File: config.mk
export PLATFORM = asap7
export DESIGN_NAME = compound_relay_n
export DESIGN_NICKNAME = d
export VERILOG_FILES = /design/src/rtl/compound_relay_n.sv
export SDC_FILE = /design/constraint.sdc
export NUM_CORES = 1
export LEC_CHECK = 0
export BUFFER_PORTS_ARGS = -buffer_cell BUFx2_ASAP7_75t_R
export CORE_ASPECT_RATIO = 1.75
export CORE_UTILIZATION = 45
export CORNER = TC
export DETAILED_ROUTE_END_ITERATION = 6
export MAX_ROUTING_LAYER = M5
export PLACE_DENSITY_LB_ADDON = 0.12
export SKIP_CTS_REPAIR_TIMING = 1
export SYNTH_ARGS = -nofsm -noshare
export SYNTH_HDL_FRONTEND = slang
export SYNTH_SLANG_ARGS = --single-unit
File: constraint.sdc
# times in ps, capacitances in fF
create_clock -name clk -period 820 [get_ports clk]
set_input_delay 41 -clock clk [delete_from_list [all_inputs] [get_ports clk]]
set_output_delay 41 -clock clk [all_outputs]
set_load 0.5 [all_outputs]
File: src/rtl/compound_relay_n.sv
// compound_relay_n: round-robin N-channel relay into a FIFO gated by a FILL/FLOW/DRAIN section FSM.
// Ports:
//   clk          - clock, rising edge
//   rst          - asynchronous reset, active low
//   b_in         - per-channel item {mode, x, y}; channel i in slice i
//   b_in_sync    - per-channel producer valid
//   b_in_notify  - per-channel ready (one-hot at the round-robin pointer)
//   b_out        - FIFO head item, same packing as b_in
//   b_out_sync   - consumer ready
//   b_out_notify - b_out valid
//   count        - FIFO occupancy
module compound_relay_n #(
    parameter int DATA_W = 32,
    parameter int N_CH   = 2,
    parameter int DEPTH  = 4,
    parameter int THRESH = 2
) (
    input  logic                              clk,
    input  logic                              rst,
    input  logic [N_CH*(DATA_W+2)-1:0]        b_in,
    input  logic [N_CH-1:0]                   b_in_sync,
    output logic [N_CH-1:0]                   b_in_notify,
    output logic [DATA_W+1:0]                 b_out,
    input  logic                              b_out_sync,
    output logic                              b_out_notify,
    output logic [$clog2(DEPTH+1)-1:0]        count
);
    localparam int IW = DATA_W + 2;
    localparam int PW = $clog2(DEPTH);
    localparam int CW = $clog2(DEPTH + 1);
    localparam int RW = N_CH > 1 ? $clog2(N_CH) : 1;
    typedef enum logic [1:0] {FILL, FLOW, DRAIN} section_t;
    section_t section;
    logic [RW-1:0] rr_ptr;
    logic [PW-1:0] wr_ptr, rd_ptr;
    logic [IW-1:0] mem [DEPTH];
    logic [IW-1:0] item, stored;
    logic offered, in_fire, out_fire;
    logic [CW-1:0] count_next;
    // Only the channel under the round-robin pointer is ever offered.
    assign offered      = section != DRAIN && count < CW'(DEPTH);
    assign b_in_notify  = offered ? N_CH'(1) << rr_ptr : '0;
    assign item         = b_in[rr_ptr*IW +: IW];
    assign in_fire      = offered && b_in_sync[rr_ptr];
    // Write-mode items are incremented on the way in; read-mode pass through.
    assign stored       = item[IW-1] ? {item[IW-1], item[IW-2:1] + DATA_W'(1), item[0]} : item;
    assign b_out_notify = section != FILL && count != '0;
    assign out_fire     = b_out_notify && b_out_sync;
    // Head is read from registered storage only, so b_in never reaches b_out in the same cycle.
    assign b_out        = count != '0 ? mem[rd_ptr] : '0;
    assign count_next   = count + CW'(in_fire) - CW'(out_fire);
    always_ff @(posedge clk or negedge rst) begin
        if (!rst) begin
            section <= FILL;
            rr_ptr  <= '0;
            count   <= '0;
            wr_ptr  <= '0;
            rd_ptr  <= '0;
        end else begin
            if (in_fire) wr_ptr <= wr_ptr + PW'(1);
            if (out_fire) rd_ptr <= rd_ptr + PW'(1);
            // Pointer moves whenever its channel was offered, taken or not.
            if (offered) rr_ptr <= rr_ptr == RW'(N_CH - 1) ? '0 : rr_ptr + RW'(1);
            count <= count_next;
            // A y=1 item forces DRAIN ahead of the threshold check.
            if (in_fire && item[0] && section != DRAIN) section <= DRAIN;
            else if (section == FILL && count_next >= CW'(THRESH)) section <= FLOW;
            else if (section != FILL && count_next == '0) section <= FILL;
        end
    end
    always_ff @(posedge clk) begin
        if (in_fire && rst) mem[wr_ptr] <= stored;
    end
endmodule

==> flow_metrics.env, run 1 <==
export IMPL_wl_m2_um=988
export IMPL_cpLargestDelayFamily="simple AND/OR/NAND/NOR gates"
export IMPL_p_sw_uw=507
export IMPL_syn_area_um2=120
export IMPL_status="completed"
export IMPL_drt_iter0_drc=214
export IMPL_root_buffer="BUFx8"
export IMPL_p_leak_uw=0.110
export IMPL_grt_setup_unrepaired="no"
export IMPL_drt_wl_total_um=2690
export IMPL_swShare_pct=33.2
export IMPL_dp_slack_ps=314
export IMPL_holdWs_ps=8.72
export IMPL_relSlewSlack_pct=16.2
export IMPL_synth_comb_area_leader="compound AO/OA/AOI/OAI gates"
export IMPL_max_stage_delay_ps=127
export IMPL_drive_above_1_share_pct=38.2
export IMPL_die_h_um=23.6
export IMPL_irDropWorstVdd_v=0.00459
export IMPL_max_freq_ghz=1.92
export IMPL_dr_wl_m3_um=1450
export IMPL_setup_viol=0
export IMPL_dp_cells=1178
export IMPL_hpwl_um=1810
export IMPL_sequentialPowerShare_pct=32.6
export IMPL_core_um2=263
export IMPL_grt_start_max_net_pins=137
export IMPL_skew_ps=6.68
export IMPL_drv_cap=0
export IMPL_ant_nets=0
export IMPL_syn2layout_area_growth_pct=14.5
export IMPL_post_drt_via_cell_ratio=6.87
export IMPL_worst_pin_slew_ps=268
export IMPL_grt_pass1_wl_um=4090
export IMPL_cp_end_kind="flip-flop"
export IMPL_syn_inst=959
export IMPL_start_kind="flip-flop"
export IMPL_port_buffers=112
export IMPL_cts_made_buffers=17
export IMPL_start_util_pct=45.7
export IMPL_ys_seq_elements=146
export IMPL_async_reset_ff_share_pct=6.85
export IMPL_vias=8325
export IMPL_fin_nets=1115
export IMPL_track_usage_pct=12.6
export IMPL_path_clk_slew_ps=13
export IMPL_grt_pass1_vias=7927
export IMPL_wl_per_cell_um=2.22
export IMPL_num_antenna_cells=0
export IMPL_synthAdderAreaFrac_pct=0.279
export IMPL_cts_sinks=146
export IMPL_tritoncts="built"
export IMPL_avgSynthCellArea_um2=0.125
export IMPL_finalCritPeriodShare_pct=63.6
export IMPL_io_pins=113
export IMPL_rows=79
export IMPL_gp_congestion=0.571
export IMPL_synthFlopType="DFFHQNx1"
export IMPL_die_area_um2=338
export IMPL_critical_path_cell_chain="BUFx3 > AND2x2 > AO22x1 > AND4x1 > AND3x2 > AOI221x1 > OAI22x1"
export IMPL_synth_seq_area_share_pct=36.2
export IMPL_path_max_fanout=45
export IMPL_htreeDepth=4
export IMPL_slew_violations=0
export IMPL_synthSimpleGateAreaFrac_pct=24.7
export IMPL_yosysUniqueCellTypes=41
export IMPL_synthXorXnorAreaFrac_pct=4.95
export IMPL_internal_power_uw=1020
export IMPL_path_class="reg -> reg"
export IMPL_setup_ws_ps=299
export IMPL_worst_endpoint_arrival_ps=577
export IMPL_period_needed_ps=521
export IMPL_overflow=0
export IMPL_insertion_delay_ps=79
export IMPL_comb_power_share_pct=47.3
export IMPL_hold_viol_final=0
export IMPL_final_core_util_pct=52.3
export IMPL_clockBufferDepth=2
export IMPL_first_pass_iters=4
export IMPL_setup_tns_final_ps=0
export IMPL_fin_cells=1212
export IMPL_wl_m4_um=150
export IMPL_critPathRequiredTime_ps=876
export IMPL_drc=0
export IMPL_synth_compound_area_share_pct=26.0
export IMPL_cp_slowest_cell="AND4x1"
export IMPL_die_w_um=14.3
export IMPL_pwr_share_clk_pct=20.1
export IMPL_yosysWarnings=1
export IMPL_p_per_area_mw_per_mm2=11100
export IMPL_cp_num_buf_inv=1
export IMPL_hp_class="in -> async"
==> power groups by stage <==
stage	registers [µW]	logic, µW	clock network [µW]
after floorplan	498	606	0
final	497	722	306
after CTS	498	728	308
after global routing	505	763	316
after global placement	503	723	0
after detailed placement	504	725	0
==> worst paths after layout <==
check | startpoint | to | slack [ps] | cells past startpoint
min | rst | count[1]$_DFF_PN0_ | 9 | 3
max reg2reg | rr_ptr$_DFFE_PN0P_ | mem[0][13]$_DFFE_PP_ | 299 | 7
max | rr_ptr$_DFFE_PN0P_ | mem[0][13]$_DFFE_PP_ | 299 | 7
max in group asynchronous | rst | wr_ptr[1]$_DFFE_PN0P_ | 788 | 3
min in group clk | b_in[47] | mem[0][13]$_DFFE_PP_ | 13 | 3
min reg2reg | mem[3][21]$_DFFE_PP_ | mem[3][21]$_DFFE_PP_ | 53 | 1
==> routing by layer <==
layer / up-vias / share of wire [%] / GRT usage [%]
M1: 3410 / - / -
M2: 4488 / 37 / 19.2
M3: 347 / 54 / 22.0
M4: 80 / 5.6 / 2.56
M5: 0 / 3.6 / 2.98
M6: 0 / 0 / -
M7: - / 0 / -
==> synthesized netlist by cell type, types with 3 or more instances <==
master         n  area share, %
DFFHQNx1     136             33
AO21x1       132            9.6
NOR2x1       103            7.5
NAND2x1       92            6.7
INVx1         80            2.9
OA211x2       68            6.6
AND2x2        62            4.5
BUFx2         54            3.3
OA21x2        50            4.3
XOR2x2        24            3.2
AND4x1        20            1.7
OR2x2         16            1.2
AND5x1        15            1.5
XNOR2x2       13            1.7
AO32x1        11            1.1
AND3x1        10           0.73
AOI21x1       10           0.97
DFFASRHQNx1   10            3.2
OAI22x1        8           0.97
BUFx3          7           0.51
BUFx6f         5           0.61
OA31x2         4           0.73
OAI21x1        4           0.39
AO221x1        3           0.36
==> state kept, by name (all words and copies together), names as in the netlist <==
signal / count
mem: 136
count: 3
rd_ptr: 2
section: 2
wr_ptr: 2
rr_ptr: 1
==> cell usage in the layout, fill, tap and decap left out, types with 2 or more instances in the layout <==
cell / n
AO221x1: 3
INVx5: 2
BUFx3: 5
AOI221x1: 2
DFFHQNx1: 136
AND3x1: 10
BUFx24: 4
OR3x1: 2
NOR2x1: 103
AO32x1: 11
DFFASRHQNx1: 10
NAND2x1: 92
OA31x2: 4
OA211x2: 68
XOR2x2: 24
AO21x1: 132
AO31x2: 2
AND2x2: 62
BUFx6f: 3
INVx3: 4
AND4x1: 20
BUFx10: 3
XNOR2x2: 13
AND3x2: 2
OAI21x1: 4
BUFx16f: 16
OR2x2: 16
BUFx2: 114
AOI21x1: 10
AND5x1: 15
TIEHIx1: 10
INVx1: 80
OA21x2: 50
OAI22x1: 8
==> stage by stage <==
step / area, µm² / power, µW
finish: 137 / 1520
global route: 137 / 1580
CTS: 137 / 1530
detailed placement: 128 / 1230
global placement: 128 / 1230
floorplan: 120 / 1100
==> cell type report <==
class	instances	area [µm²]
clock buffer	23	7.46
clock inverter	9	1.28
fill	1484	125
inverter	81	3.59
multi-input combinational	662	67.1
sequential	146	43.4
tap	158	4.61
tie	10	0.437
timing repair buffer	123	9.39
==> worst register-to-register path, stage delays in order, from the launching register on <==
cell and delay (ps):
DFFASRHQNx1 68, BUFx3 63, AND2x2 42, AO22x1 57, AND4x1 129, AND3x2 69
AOI221x1 40, OAI22x1 30
==> cell families (layout without fill, tap and decap cells) <==
family          count (synthesis)  after routing
compound gates                297            297
xor+xnor                       37             37
fa+ha+maj                       2              2
buf+inv                       150            236
simple gates                  326            326
flops                         146            146
other cells                     1             10
(Power assumes the default switching activity.)
==> run 2: changes to the inputs <==
==> constraint.sdc (replaced) <==
# times in ps, capacitances in fF
create_clock -name clk -period 530 [get_ports clk]
set_input_delay 26.5 -clock clk [delete_from_list [all_inputs] [get_ports clk]]
set_output_delay 26.5 -clock clk [all_outputs]
set_load 0.5 [all_outputs]
==> flow_metrics.env, run 2 (same netlist as run 1, synthesis figures left out) <==
export IMPL_post_drt_via_cell_ratio=6.94
export IMPL_hp_class="in -> reg"
export IMPL_cp_slowest_cell="AND4x1"
export IMPL_cts_made_buffers=17
export IMPL_skew_ps=6.94
export IMPL_critical_path_cell_chain="BUFx3 > AND2x4 > AO32x1 > AND4x1 > AND3x2 > AOI221x1 > OAI22x1"
export IMPL_path_clk_slew_ps=13
export IMPL_htreeDepth=4
export IMPL_holdWs_ps=3.39
export IMPL_finalCritPeriodShare_pct=86.7
export IMPL_io_pins=113
export IMPL_period_needed_ps=460
export IMPL_grt_pass1_vias=7869
export IMPL_start_util_pct=45.7
export IMPL_cp_end_kind="flip-flop"
export IMPL_ant_nets=0
export IMPL_root_buffer="BUFx8"
export IMPL_rows=79
export IMPL_layout_common_cells="136 x DFFHQNx1, 132 x AO21x1, 121 x BUFx2"
export IMPL_slew_violations=0
export IMPL_setup_tns_final_ps=0
export IMPL_grt_start_max_net_pins=71
export IMPL_critPathLaunch="rr_ptr$_DFFE_PN0P_"
export IMPL_insertion_delay_ps=79
export IMPL_drt_iter0_drc=148
export IMPL_die_h_um=23.6
export IMPL_drv_cap=0
export IMPL_drc=0
export IMPL_path_max_fanout=25
export IMPL_whs_path_depth=3
export IMPL_p_leak_uw=0.109
export IMPL_max_stage_delay_ps=93
export IMPL_worst_endpoint_arrival_ps=517
export IMPL_grt_pass1_wl_um=4080
export IMPL_die_w_um=14.3
export IMPL_crit_end="mem[3][13]$_DFFE_PP_"
export IMPL_wl_per_cell_um=2.24
export IMPL_r2r_start="rr_ptr$_DFFE_PN0P_"
export IMPL_p_per_area_mw_per_mm2=16900
export IMPL_vias=8455
export IMPL_irDropWorstVdd_v=0.00390
export IMPL_path_class="reg -> reg"
export IMPL_status="completed"
export IMPL_drt_wl_total_um=2730
export IMPL_fin_cells=1219
export IMPL_grt_setup_unrepaired="no"
export IMPL_fillers=1456
export IMPL_core_um2=263
export IMPL_cts_sinks=146
export IMPL_first_pass_iters=4
export IMPL_worst_pin_slew_ps=250
export IMPL_gp_congestion=0.603
export IMPL_overflow=0
export IMPL_syn2layout_area_growth_pct=14.0
export IMPL_max_freq_ghz=2.18
export IMPL_timing_rr_end="mem[3][13]$_DFFE_PP_"
export IMPL_drive_above_1_share_pct=38.6
export IMPL_top_register="mem"
export IMPL_fin_nets=1123
export IMPL_top_regs="mem x136, count x3"
export IMPL_critPathRequiredTime_ps=587
export IMPL_tritoncts="built"
export IMPL_setup_viol=0
export IMPL_hold_viol_final=0
export IMPL_dp_cells=1182
export IMPL_r2r_slack_ps=70
export IMPL_hpwl_um=1900
export IMPL_clockBufferDepth=2
export IMPL_port_buffers=112
export IMPL_relSlewSlack_pct=22.0
export IMPL_track_usage_pct=12.7
export IMPL_die_area_um2=338
export IMPL_start_kind="flip-flop"
export IMPL_ff2ff_path_depth=7
export IMPL_num_antenna_cells=0
export IMPL_mostFrequentLayoutCell="DFFHQNx1"
export IMPL_largest_reg_flops=136
==> run 2: routing by layer <==
| metal | GRT usage [%] | up-vias | routed length, µm |
|---|---|---|---|
| M6 | - | 0 | 0 |
| M7 | - | - | 0 |
| M2 | 18.9 | 4618 | 988 |
| M4 | 2.57 | 89 | 152 |
| M5 | 2.91 | 0 | 92 |
| M1 | - | 3425 | - |
| M3 | 22.5 | 323 | 1490 |
==> run 2: critical path: cells and delay by family, from the launching register on <==
family,cells,cell delay (ps)
AOI/OAI and AO/OA,3,117
buffers and inverters,1,52
DFF,1,88
and+or+nand+nor,3,173
==> run 2: how the worst min path moves through the flow <==
stage                        start                    to  slack (ps)
final                     b_in[55]  mem[3][21]$_DFFE_PP_           3
after global routing      b_in[55]  mem[3][21]$_DFFE_PP_         0.9
after CTS                      rst    count[0]$_DFF_PN0_         -49
after detailed placement       rst    count[0]$_DFF_PN0_          35
after global placement         rst    count[0]$_DFF_PN0_          35
after floorplan                rst    count[0]$_DFF_PN0_           5
==> run 2: through the flow <==
step	setup slack [ps]	util [%]	power (µW)	area (µm²)
2_1_floorplan	150	-	1710	120
3_3_place_gp	81.3	49.0	1910	129
3_5_place_dp	76.5	49.0	1910	129
4_1_cts	75.3	51.9	2330	136
5_1_grt	58.1	52.1	2410	137
6_report	70.2	52.1	2320	137
==> run 2: where the power goes <==
part           total [µW]  switching (µW)  internal [µW]
registers             771             125            646
clock network         426             147            279
logic                1120             502            618
total                2320             774           1540
==> run 2: layout make-up <==
cell class                 instances  area (µm²)  share of cell area [%]
tap                              158        4.61                    3.37
inverter                          81        3.59                    2.62
tie                               10       0.437                   0.320
multi-input combinational        662        67.1                    49.1
timing repair buffer             131        9.97                    7.29
clock buffer                      27        7.01                    5.13
sequential                       146        43.4                    31.8
clock inverter                     4       0.569                   0.416
==> run 3: changes to the inputs <==
--- a/config.mk
+++ b/config.mk
@@ -5,6 +5,7 @@
 export SDC_FILE = /design/constraint.sdc
 export NUM_CORES = 1
 export LEC_CHECK = 0
+export ABC_AREA = 1
 export BUFFER_PORTS_ARGS = -buffer_cell BUFx2_ASAP7_75t_R
 export CORE_ASPECT_RATIO = 1.75
 export CORE_UTILIZATION = 45
==> flow_metrics.env, run 3 <==
export IMPL_grt_start_max_net_pins=70
export IMPL_top_register="mem"
export IMPL_status="finished, violations left"
export IMPL_critPathRequiredTime_ps=587
export IMPL_yosysTopAreaCell="DFFHQNx1"
export IMPL_die_h_um=23.9
export IMPL_synthFlopType="DFFHQNx1"
export IMPL_fin_nets=1145
export IMPL_path_clk_slew_ps=15
export IMPL_syn_area_um2=124
export IMPL_p_per_area_mw_per_mm2=16500
export IMPL_grt_pass1_vias=8096
export IMPL_drv_cap=0
export IMPL_synth_top_area_share_pct=32.0
export IMPL_mostFrequentLayoutCell="AOI21x1"
export IMPL_slew_violations=0
export IMPL_start_kind="flip-flop"
export IMPL_yosysMostFrequentCell="AOI21x1"
export IMPL_r2r_start="rr_ptr$_DFFE_PN0P_"
export IMPL_fillers=1480
export IMPL_yosysWarnings=1
export IMPL_cts_sinks=146
export IMPL_largest_reg_flops=136
export IMPL_ff2ff_path_depth=13
export IMPL_clockBufferDepth=2
export IMPL_final_core_util_pct=52.9
export IMPL_drc=0
export IMPL_synthTopCellsByArea="DFFHQNx1 32%, AOI21x1 16%, AO21x1 11%"
export IMPL_async_reset_ff_share_pct=6.85
export IMPL_cp_end_kind="flip-flop"
export IMPL_synth_common_cells="165 x AOI21x1, 152 x AO21x1, 137 x AND2x2, 136 x DFFHQNx1, 74 x INVx1"
export IMPL_overflow=0
export IMPL_m4_usage_pct=1.90
export IMPL_grt_setup_unrepaired="no"
export IMPL_grt_pass1_wl_um=4150
export IMPL_tritoncts="built"
export IMPL_holdWs_ps=-0.132
export IMPL_postLayoutCellArea_um2=143
export IMPL_core_um2=269
export IMPL_hold_viol_final=3
export IMPL_syn2layout_area_growth_pct=15.2
export IMPL_insertion_delay_ps=81
export IMPL_grtUsagem3_pct=20.1
export IMPL_timing_rr_end="mem[3][30]$_DFFE_PP_"
export IMPL_top_regs="mem x136, count x3"
export IMPL_fin_cells=1244
export IMPL_finalCritPeriodShare_pct=84.5
export IMPL_vias=8253
export IMPL_port_buffers=112
export IMPL_path_class="reg -> reg"
export IMPL_num_antenna_cells=0
export IMPL_die_area_um2=348
export IMPL_setup_tns_final_ps=0
export IMPL_relSlewSlack_pct=33.5
export IMPL_drive_above_1_share_pct=34.4
export IMPL_rows=80
export IMPL_track_usage_pct=12.4
export IMPL_hp_class="in -> async"
export IMPL_cts_made_buffers=17
export IMPL_htreeDepth=4
export IMPL_dp_cells=1207
export IMPL_p_leak_uw=0.115
export IMPL_hpwl_um=1770
export IMPL_skew_ps=9.09
export IMPL_yosysUniqueCellTypes=36
export IMPL_worst_pin_slew_ps=213
export IMPL_post_drt_via_cell_ratio=6.63
export IMPL_max_freq_ghz=2.23
export IMPL_start_util_pct=45.9
export IMPL_root_buffer="BUFx8"
export IMPL_layout_common_cells="165 x AOI21x1, 152 x AO21x1, 137 x AND2x2"
export IMPL_gp_congestion=0.553
export IMPL_avgSynthCellArea_um2=0.127
export IMPL_synth_seq_area_share_pct=35.1
export IMPL_die_w_um=14.5
export IMPL_irDropWorstVdd_v=0.00373
export IMPL_busiest_layer="M2"
export IMPL_drt_wl_total_um=2640
export IMPL_setup_viol=0
export IMPL_syn_inst=973
export IMPL_violations="negative hold slack"
export IMPL_worst_endpoint_arrival_ps=505
export IMPL_place_area_um2=133
export IMPL_path_max_fanout=32
export IMPL_drt_iter0_drc=124
export IMPL_wl_per_cell_um=2.12
export IMPL_ant_nets=0
export IMPL_use_m2_pct=21.5
export IMPL_r2r_slack_ps=82
export IMPL_io_pins=113
export IMPL_ys_seq_elements=146
export IMPL_first_pass_iters=3
export IMPL_period_needed_ps=448
[run 3: how the worst max path moves through the flow]
| stage | to | slack (ps) | cells after the start | from |
|---|---|---|---|---|
| global placement | mem[1][30]$_DFFE_PP_ | 99 | 13 | rr_ptr$_DFFE_PN0P_ |
| detailed placement | mem[1][30]$_DFFE_PP_ | 93 | 13 | rr_ptr$_DFFE_PN0P_ |
| floorplan | section[0]$_DFFE_PN0P_ | 150 | 11 | rr_ptr$_DFFE_PN0P_ |
| global route | mem[0][30]$_DFFE_PP_ | 65 | 13 | rr_ptr$_DFFE_PN0P_ |
| CTS | mem[3][30]$_DFFE_PP_ | 84 | 13 | rr_ptr$_DFFE_PN0P_ |
| finish | mem[3][30]$_DFFE_PP_ | 82 | 13 | rr_ptr$_DFFE_PN0P_ |
[run 3: cell type report]
class / instances / area (µm²) / area share (%)
multi-input cells: 684 / 71.3 / 50.0
flip-flops and latches: 146 / 43.4 / 30.5
repair buffers: 131 / 10.1 / 7.09
clock buffers: 27 / 8.57 / 6.01
well taps: 160 / 4.67 / 3.27
inverters: 81 / 3.67 / 2.58
tie cells: 10 / 0.437 / 0.307
clock inverters: 5 / 0.394 / 0.276
[run 3: kinds of logic after synthesis]
| logic type | after synthesis | synth area share, % |
|---|---|---|
| buffers and inverters | 142 | 7.29 |
| and+or+nand+nor | 298 | 23.7 |
| AOI/OAI and AO/OA | 356 | 29.9 |
| other | 1 | 0.0353 |
| adders and majority gates | 1 | 0.165 |
| xor gates and xnor gates | 29 | 3.76 |
| DFF | 146 | 35.1 |
[run 3: power by group]
part           total (µW)  switching (µW)  internal (µW)
Clock                 502             150            352
Combinational        1150             601            552
Sequential            701            88.7            612
[run 3: critical path, stage by stage (launching register included)]
cell	delay [ps]
DFFASRHQNx1	98
BUFx10	53
BUFx10	43
NAND2x2	20
OAI21x1	28
INVx3	16
NOR2x1	17
NAND2x2	22
NOR2x1	23
INVx2	15
NOR3x1	17
NAND3x1	17
NAND2x1	23
AOI21x1	16
[run 3: metrics by stage]
| step | worst slack, ps | total power [µW] |
|---|---|---|
| floorplan | 150 | 1690 |
| global placement | 99.1 | 1870 |
| detailed placement | 92.9 | 1870 |
| CTS | 84.5 | 2370 |
| global route | 65.3 | 2450 |
| finish | 82.3 | 2360 |
[run 3: per-layer routing]
| metal | routed length [µm] | vias up |
|---|---|---|
| M7 | 0 | - |
| M6 | 0 | 0 |
| M5 | 61 | 0 |
| M4 | 151 | 55 |
| M3 | 1360 | 338 |
| M2 | 1070 | 4488 |
| M1 | - | 3372 |
